### src/rtl/spi_slave_pkg.sv
// rtl/spi_slave_pkg.sv - state encoding and command-format constants for the SPI slave register bank
package spi_slave_pkg;

    typedef enum logic [2:0] {
        ST_IDLE,
        ST_CMD,
        ST_ADDR,
        ST_DATA,
        ST_IGNORE
    } spi_state_e;

    localparam int CMD_W  = 8;
    localparam int RW_BIT = 0;

endpackage

### src/rtl/spi_sync_edge.sv
// rtl/spi_sync_edge.sv - 2-FF synchroniser with rise/fall detection on the 2nd/3rd stages
module spi_sync_edge (
    input  logic clock,
    input  logic n_reset,
    input  logic d_i,
    output logic level_o,
    output logic rise_o,
    output logic fall_o
);

    // Stages reset low so a select already held low at reset release never looks like a fresh frame start.
    logic [2:0] sync_q;

    always_ff @(posedge clock or negedge n_reset) begin
        if (!n_reset) begin
            sync_q <= '0;
        end else begin
            sync_q <= {sync_q[1:0], d_i};
        end
    end

    assign level_o = sync_q[1];
    assign rise_o  = sync_q[1] & ~sync_q[2];
    assign fall_o  = ~sync_q[1] & sync_q[2];

endmodule

### src/rtl/spi_slave_regbank.sv
// rtl/spi_slave_regbank.sv - SPI mode 0/2 slave with device-ID header, burst access and a parallel register bank
module spi_slave_regbank
    import spi_slave_pkg::*;
#(
    parameter logic [6:0]        DEV_ID    = 7'h55,
    parameter int                ADDR_W    = 8,
    parameter int                DATA_W    = 8,
    parameter int                NUM_REGS  = 4,
    parameter logic [ADDR_W-1:0] BASE_ADDR = ADDR_W'('h10),
    parameter bit                CPOL      = 1'b0
) (
    input  logic                         clock,
    input  logic                         n_reset,
    input  logic                         ss_i,
    input  logic                         sclk_i,
    input  logic                         mosi_i,
    output logic                         miso_o,
    output logic                         miso_oe_o,
    output logic [NUM_REGS*DATA_W-1:0]   reg_out_o,
    output logic                         wr_strobe_o,
    output logic [ADDR_W-1:0]            wr_addr_o,
    output logic [DATA_W-1:0]            wr_data_o,
    output logic                         busy_o
);

    localparam int AD_MAX = (ADDR_W > DATA_W) ? ADDR_W : DATA_W;
    localparam int SH_W   = (AD_MAX > CMD_W) ? AD_MAX : CMD_W;
    localparam int CNT_W  = $clog2(AD_MAX) + 1;
    localparam int IDX_W  = (NUM_REGS > 1) ? $clog2(NUM_REGS) : 1;
    localparam logic [CNT_W-1:0] CMD_LAST  = CNT_W'(CMD_W - 1);
    localparam logic [CNT_W-1:0] ADDR_LAST = CNT_W'(ADDR_W - 1);
    localparam logic [CNT_W-1:0] DATA_LAST = CNT_W'(DATA_W - 1);
    localparam logic [ADDR_W:0]  REG_SPAN  = (ADDR_W + 1)'(NUM_REGS);

    logic ss_rise, ss_fall, sclk_rise, sclk_fall, mosi_lvl;
    logic ss_lvl_unused, sclk_lvl_unused, mosi_rise_unused, mosi_fall_unused;
    logic sample_evt, launch_evt, phase_last;

    spi_state_e          state_q, state_d;
    logic [CNT_W-1:0]    bit_cnt_q;
    logic [SH_W-2:0]     shift_q;
    logic [SH_W-1:0]     shift_nxt;
    logic                rw_q;
    logic [ADDR_W-1:0]   addr_q, addr_inc, addr_rx;
    logic [DATA_W-1:0]   tx_q, word_rx;
    logic                miso_q, miso_oe_q, wr_strobe_q;
    logic [ADDR_W-1:0]   wr_addr_q;
    logic [DATA_W-1:0]   wr_data_q;
    logic [DATA_W-1:0]   regs_q [NUM_REGS];

    spi_sync_edge u_sync_ss   (.clock(clock), .n_reset(n_reset), .d_i(ss_i),
                               .level_o(ss_lvl_unused), .rise_o(ss_rise), .fall_o(ss_fall));
    spi_sync_edge u_sync_sclk (.clock(clock), .n_reset(n_reset), .d_i(sclk_i),
                               .level_o(sclk_lvl_unused), .rise_o(sclk_rise), .fall_o(sclk_fall));
    spi_sync_edge u_sync_mosi (.clock(clock), .n_reset(n_reset), .d_i(mosi_i),
                               .level_o(mosi_lvl), .rise_o(mosi_rise_unused), .fall_o(mosi_fall_unused));

    assign sample_evt = CPOL ? sclk_fall : sclk_rise;
    assign launch_evt = CPOL ? sclk_rise : sclk_fall;

    // Offset is one bit wider than the address so BASE_ADDR+NUM_REGS never wraps in the range check.
    function automatic logic [ADDR_W:0] reg_off(input logic [ADDR_W-1:0] a);
        return {1'b0, a} - {1'b0, BASE_ADDR};
    endfunction

    function automatic logic in_range(input logic [ADDR_W-1:0] a);
        logic [ADDR_W:0] off;
        off = reg_off(a);
        return !off[ADDR_W] && (off < REG_SPAN);
    endfunction

    function automatic logic [DATA_W-1:0] rd_word(input logic [ADDR_W-1:0] a);
        return in_range(a) ? regs_q[IDX_W'(reg_off(a))] : '0;
    endfunction

    assign shift_nxt = {shift_q, mosi_lvl};
    assign addr_rx   = shift_nxt[ADDR_W-1:0];
    assign word_rx   = shift_nxt[DATA_W-1:0];
    assign addr_inc  = addr_q + ADDR_W'(1);

    always_ff @(posedge clock or negedge n_reset) begin
        if (!n_reset) begin
            state_q <= ST_IDLE;
        end else begin
            state_q <= state_d;
        end
    end

    always_comb begin
        state_d    = state_q;
        phase_last = 1'b0;
        case (state_q)
            ST_CMD:  phase_last = (bit_cnt_q == CMD_LAST);
            ST_ADDR: phase_last = (bit_cnt_q == ADDR_LAST);
            ST_DATA: phase_last = (bit_cnt_q == DATA_LAST);
            default: phase_last = 1'b0;
        endcase
        if (ss_rise) begin
            state_d = ST_IDLE;
        end else begin
            case (state_q)
                ST_IDLE: if (ss_fall) state_d = ST_CMD;
                ST_CMD:  if (sample_evt && phase_last)
                             state_d = (shift_nxt[CMD_W-1:1] == DEV_ID) ? ST_ADDR : ST_IGNORE;
                ST_ADDR: if (sample_evt && phase_last) state_d = ST_DATA;
                default: state_d = state_q;
            endcase
        end
    end

    always_ff @(posedge clock or negedge n_reset) begin
        if (!n_reset) begin
            bit_cnt_q   <= '0;
            shift_q     <= '0;
            rw_q        <= 1'b0;
            addr_q      <= '0;
            tx_q        <= '0;
            miso_q      <= 1'b0;
            miso_oe_q   <= 1'b0;
            wr_strobe_q <= 1'b0;
            wr_addr_q   <= '0;
            wr_data_q   <= '0;
            for (int k = 0; k < NUM_REGS; k++) regs_q[k] <= '0;
        end else begin
            wr_strobe_q <= 1'b0;
            if (ss_rise) begin
                bit_cnt_q <= '0;
                shift_q   <= '0;
                miso_q    <= 1'b0;
                miso_oe_q <= 1'b0;
            end else if (state_q == ST_CMD || state_q == ST_ADDR || state_q == ST_DATA) begin
                if (sample_evt) begin
                    shift_q   <= shift_nxt[SH_W-2:0];
                    bit_cnt_q <= phase_last ? '0 : bit_cnt_q + CNT_W'(1);
                    if (phase_last) begin
                        case (state_q)
                            ST_CMD: rw_q <= shift_nxt[RW_BIT];
                            ST_ADDR: begin
                                addr_q <= addr_rx;
                                if (rw_q) tx_q <= rd_word(addr_rx);
                            end
                            default: begin
                                addr_q <= addr_inc;
                                if (rw_q) begin
                                    tx_q <= rd_word(addr_inc);
                                end else begin
                                    wr_strobe_q <= 1'b1;
                                    wr_addr_q   <= addr_q;
                                    wr_data_q   <= word_rx;
                                    if (in_range(addr_q)) regs_q[IDX_W'(reg_off(addr_q))] <= word_rx;
                                end
                            end
                        endcase
                    end
                end else if (launch_evt && state_q == ST_DATA && rw_q) begin
                    miso_q    <= tx_q[DATA_W-1];
                    tx_q      <= {tx_q[DATA_W-2:0], 1'b0};
                    miso_oe_q <= 1'b1;
                end
            end
        end
    end

    for (genvar k = 0; k < NUM_REGS; k++) begin : g_reg_out
        assign reg_out_o[k*DATA_W +: DATA_W] = regs_q[k];
    end

    assign miso_o      = miso_q;
    assign miso_oe_o   = miso_oe_q;
    assign wr_strobe_o = wr_strobe_q;
    assign wr_addr_o   = wr_addr_q;
    assign wr_data_o   = wr_data_q;
    assign busy_o      = (state_q != ST_IDLE);

endmodule

### config.mk
export PLATFORM = ihp-sg13g2
export DESIGN_NAME = spi_slave_regbank
export DESIGN_NICKNAME = d
export VERILOG_FILES = /design/src/rtl/spi_slave_pkg.sv /design/src/rtl/spi_sync_edge.sv /design/src/rtl/spi_slave_regbank.sv
export SDC_FILE = /design/constraint.sdc
export NUM_CORES = 1
export LEC_CHECK = 0
export BUFFER_PORTS_ARGS = -buffer_cell sg13g2_buf_1
export CELL_PAD_IN_SITES_DETAIL_PLACEMENT = 1
export CELL_PAD_IN_SITES_GLOBAL_PLACEMENT = 2
export CORE_MARGIN = 24
export CORE_UTILIZATION = 41
export CTS_CLUSTER_SIZE = 5
export DETAILED_ROUTE_END_ITERATION = 16
export GPL_TIMING_DRIVEN = 0
export HOLD_SLACK_MARGIN = 0.15
export PLACE_DENSITY = 0.86
export SETUP_SLACK_MARGIN = 0.2
export SKIP_LAST_GASP = 1
export SYNTH_ARGS = -nofsm -noshare
export SYNTH_HDL_FRONTEND = slang
export SYNTH_SLANG_ARGS = --single-unit
### constraint.sdc
create_clock -name clock -period 1.35 [get_ports clock]
set_input_delay 0.0675 -clock clock [delete_from_list [all_inputs] [get_ports clock]]
set_output_delay 0.0675 -clock clock [all_outputs]
set_load 0.01 [all_outputs]
==> flow_summary_export.csv <==
group,metric,value,unit
status,status,"finished with violations",
status,violations,"fanout limit",
synth,yosys.area.top_type,"dfrbpq_1",
worst_setup_path,cp-start-kind,"register",
placed_design,pre_cts_slack,-284,ps
timing,clock_skew,4.20,ps
floorplanning,die-area,35500,um^2
clock_tree,cts.sinks,90,
timing,drv_fanout,1,
power_and_ir_drop,power.internal,5.53,mW
floorplanning,die_height,188,um
job,cap_violations,0,
clock_tree,cts.clk_slew.worst_paths,30,ps
cells_and_area,area_growth,30.4,%
route,drtAntennaViolNets,0,
floorplanning,dieWidth,188,um
timing,slew_viol_final,0,
worst_setup_path,critical_path.max_fanout,8,
clock_tree,insertion_delay,300,ps
floorplanning,io_pins,57,
worst_setup_path,rrSetupSlack,60,ps
cells_and_area,diodes,0,
worst_setup_path,reg2reg_depth,8,
grt,grt_pass1_wl,29800,um
clock_tree,clk_path_buf_depth,2,
clock_tree,htreeDepth,4,
floorplanning,fp-row-count,36,
cells_and_area,mostFrequentLayoutCell,"buf_1",
timing,finalCritPeriodShare,95.3,%
placed_design,gp_congestion,0.482,
route,vias,3675,
synth,ys_types,33,
route,drt-wirelength-per-cell,37.3,um
cells_and_area,final_cell_mix,"buf_1, dfrbpq_1, mux2_1, nand2_1, buf_8",
timing,relSlewSlack,89.2,%
placed_design,dpl.hpwl,14200,um
worst_setup_path,r2r-end,"reg_out_o[22]",
worst_setup_path,r2r_start,"u_sync_ss.sync_q[1]",
worst_setup_path,worstPathRequired,1530,ps
power_and_ir_drop,p_clk_share,40.2,%
synth,avgSynthCellArea,21.0,um^2
grt,grt_use_total,7.59,%
cells_and_area,final_cells,548,
synth,syn-num-nets,391,
timing,setup_ws,63.7,ps
power_and_ir_drop,combinationalPowerShare,3.8,%
cells_and_area,drive_above_1_share,21.2,%
synth,synth_top_area_share,54.5,%
floorplanning,coreArea,19100,um^2
route,drc,0,
power_and_ir_drop,p_seq_share,56.0,%
cells_and_area,fin_area,10500,um^2
worst_setup_path,criticalPathCategory,"reg -> reg",
hold_path,worstHoldPathCells,0,
timing,rsz0062_at_grt,"true",
power_and_ir_drop,switchingPower,0.983,mW
synth,syn-instance-count,386,
synth,synth_seq_cells,90,
worst_setup_path,crit_path_end_kind,"register",
worst_setup_path,cp_data_arrival_time,1460,ps
route,wl,20400,um
cells_and_area,fin_nets,549,
timing,hold_viol_final,0,
timing,tns,0,ps
timing,max_freq,0.777,GHz
hold_path,hold_end,"u_sync_mosi.sync_q[1]",
clock_tree,tritoncts,"built",
synth,yosysSeqAreaShare,54.5,%
grt,overflow,0,
synth,synthFlopType,"dfrbpq_1",
placed_design,numPortBuffers,56,
route,drt_first_pass_iters,4,
power_and_ir_drop,switching_share,15.1,%
synth,yosys_warnings,1,
synth,ys_top_cells_by_area,"dfrbpq_1, mux2_1, mux4_1",
floorplanning,initial_core_util,42.4,%
floorplanning,nWellTaps,0,
cells_and_area,fillers,1173,
clock_tree,numCtsBuffers,17,
power_and_ir_drop,ir_drop,0.00880,V
placed_design,dp.cells,480,
hold_path,min_from,"u_sync_mosi.sync_q[0]",
timing,fin_crit,1290,ps
clock_tree,cts-root-buf,"buf_8",
route,viasPerCell,6.71,
route,drt-initial-drc-count,228,
timing,worst_slew_pin_slew,271,ps
power_and_ir_drop,p_leak,562,nW
synth,synth_area,8090,um^2
hold_path,hold_path.class,"reg -> reg",
grt,antenna_found_initial,0,
grt,grt_max_degree,17,
power_and_ir_drop,report.power.total,6.52,mW
placed_design,dpl_cell_area,8770,um^2
grt,first_global_vias,3821,
timing,setup_viol,0,
power_and_ir_drop,cellPowerDensity,618,nW/um^2
[timing repair]
item / CTS / global route
pin swaps: 22 / 21
setup buffers: 19 / 23
hold buffers: 3 / 0
endpoints found under the hold margin: 3 / 0
gates resized for setup: 73 / 38
setup endpoints to repair: 80 / 80
[registers in the layout (all words and copies together) (netlist names), 2 cells and up]
register and count:
bit_cnt_q 4, u_sync_mosi.sync_q 2, wr_addr_o 8, reg_out_o 32, u_sync_ss.sync_q 3, u_sync_sclk.sync_q 3, tx_q 8, shift_q 7
addr_q 8, wr_data_o 8, state_q 3
[logic make-up after synthesis]
| kind of cell | share of synthesized area (%) |
|---|---|
| multiplexers | 19.2 |
| AND/OR/NAND/NOR | 14.6 |
| flip-flops | 54.5 |
| XOR/XNOR | 0.538 |
| AO/OA/AOI/OAI | 6.23 |
| buffers and inverters | 4.96 |
[layer usage]
layer	GRT usage, %	share of wire, %	wire (um)	vias up
Metal1	-	-	-	1781
Metal2	19.3	54	11100	1805
Metal3	11.6	42	8580	87
Metal4	0.372	3.5	721	2
Metal5	0	0.020	4	-
[worst max-delay path, cell delays in order (launching register included)]
cell and delay (ps):
dfrbpq_2 180, nor2b_2 80, buf_8 80, nor4_2 150, nand4_1 130, buf_4 120
nor3_2 120, buf_8 130, mux2_1 170
[worst max path at each step]
stage                         from                    end  cells past startpoint  slack (ps)
3_3_place_gp               n_reset  u_sync_sclk.sync_q[1]                      1       -1100
4_1_cts        u_sync_ss.sync_q[1]          reg_out_o[19]                      8          40
3_5_place_dp   u_sync_ss.sync_q[1]                tx_q[0]                     10        -280
2_1_floorplan  u_sync_ss.sync_q[1]           reg_out_o[0]                      7         160
5_1_grt                  addr_q[0]                tx_q[1]                      9         -40
6_report       u_sync_ss.sync_q[1]          reg_out_o[22]                      8          60
[synth_stat cells (4+ instances only)]
library cell,count
nor2_1,19
mux2_1,52
inv_1,8
o21ai_1,16
mux4_1,16
nor3_2,4
dfrbpq_1,90
a21oi_1,22
nand4_1,4
nor2b_1,4
buf_4,4
nand3_1,17
buf_1,24
nand2b_1,15
nor3_1,6
buf_2,6
nand2_1,40
a22oi_1,11
[power groups by stage]
| stage | Sequential (mW) | Clock [mW] | Combinational (mW) |
|---|---|---|---|
| 2_1_floorplan | 3.67 | 0 | 0.101 |
| 3_3_place_gp | 3.69 | 0 | 0.165 |
| 3_5_place_dp | 3.67 | 0 | 0.190 |
| 4_1_cts | 3.64 | 2.64 | 0.221 |
| 5_1_grt | 3.65 | 2.75 | 0.268 |
| 6_report | 3.65 | 2.62 | 0.249 |
[through the flow]
stage | hold WS, ps | utilization, %
finish | 196 | 55.3
floorplan | 99.7 | -
detailed placement | 152 | 46.0
CTS | 195 | 53.3
global route | 202 | 55.3
global placement | 151 | 44.5
[cell type report]
class	instances	area [um^2]	share of cell area [%]
buffer	37	486	4.61
clock buffer	17	749	7.10
inverter	8	43.5	0.413
sequential	90	4430	42.0
multi-input combinational	251	3400	32.2
timing repair buffer	139	1410	13.4
clock inverter	6	32.7	0.310
(Power assumes the default switching activity.)
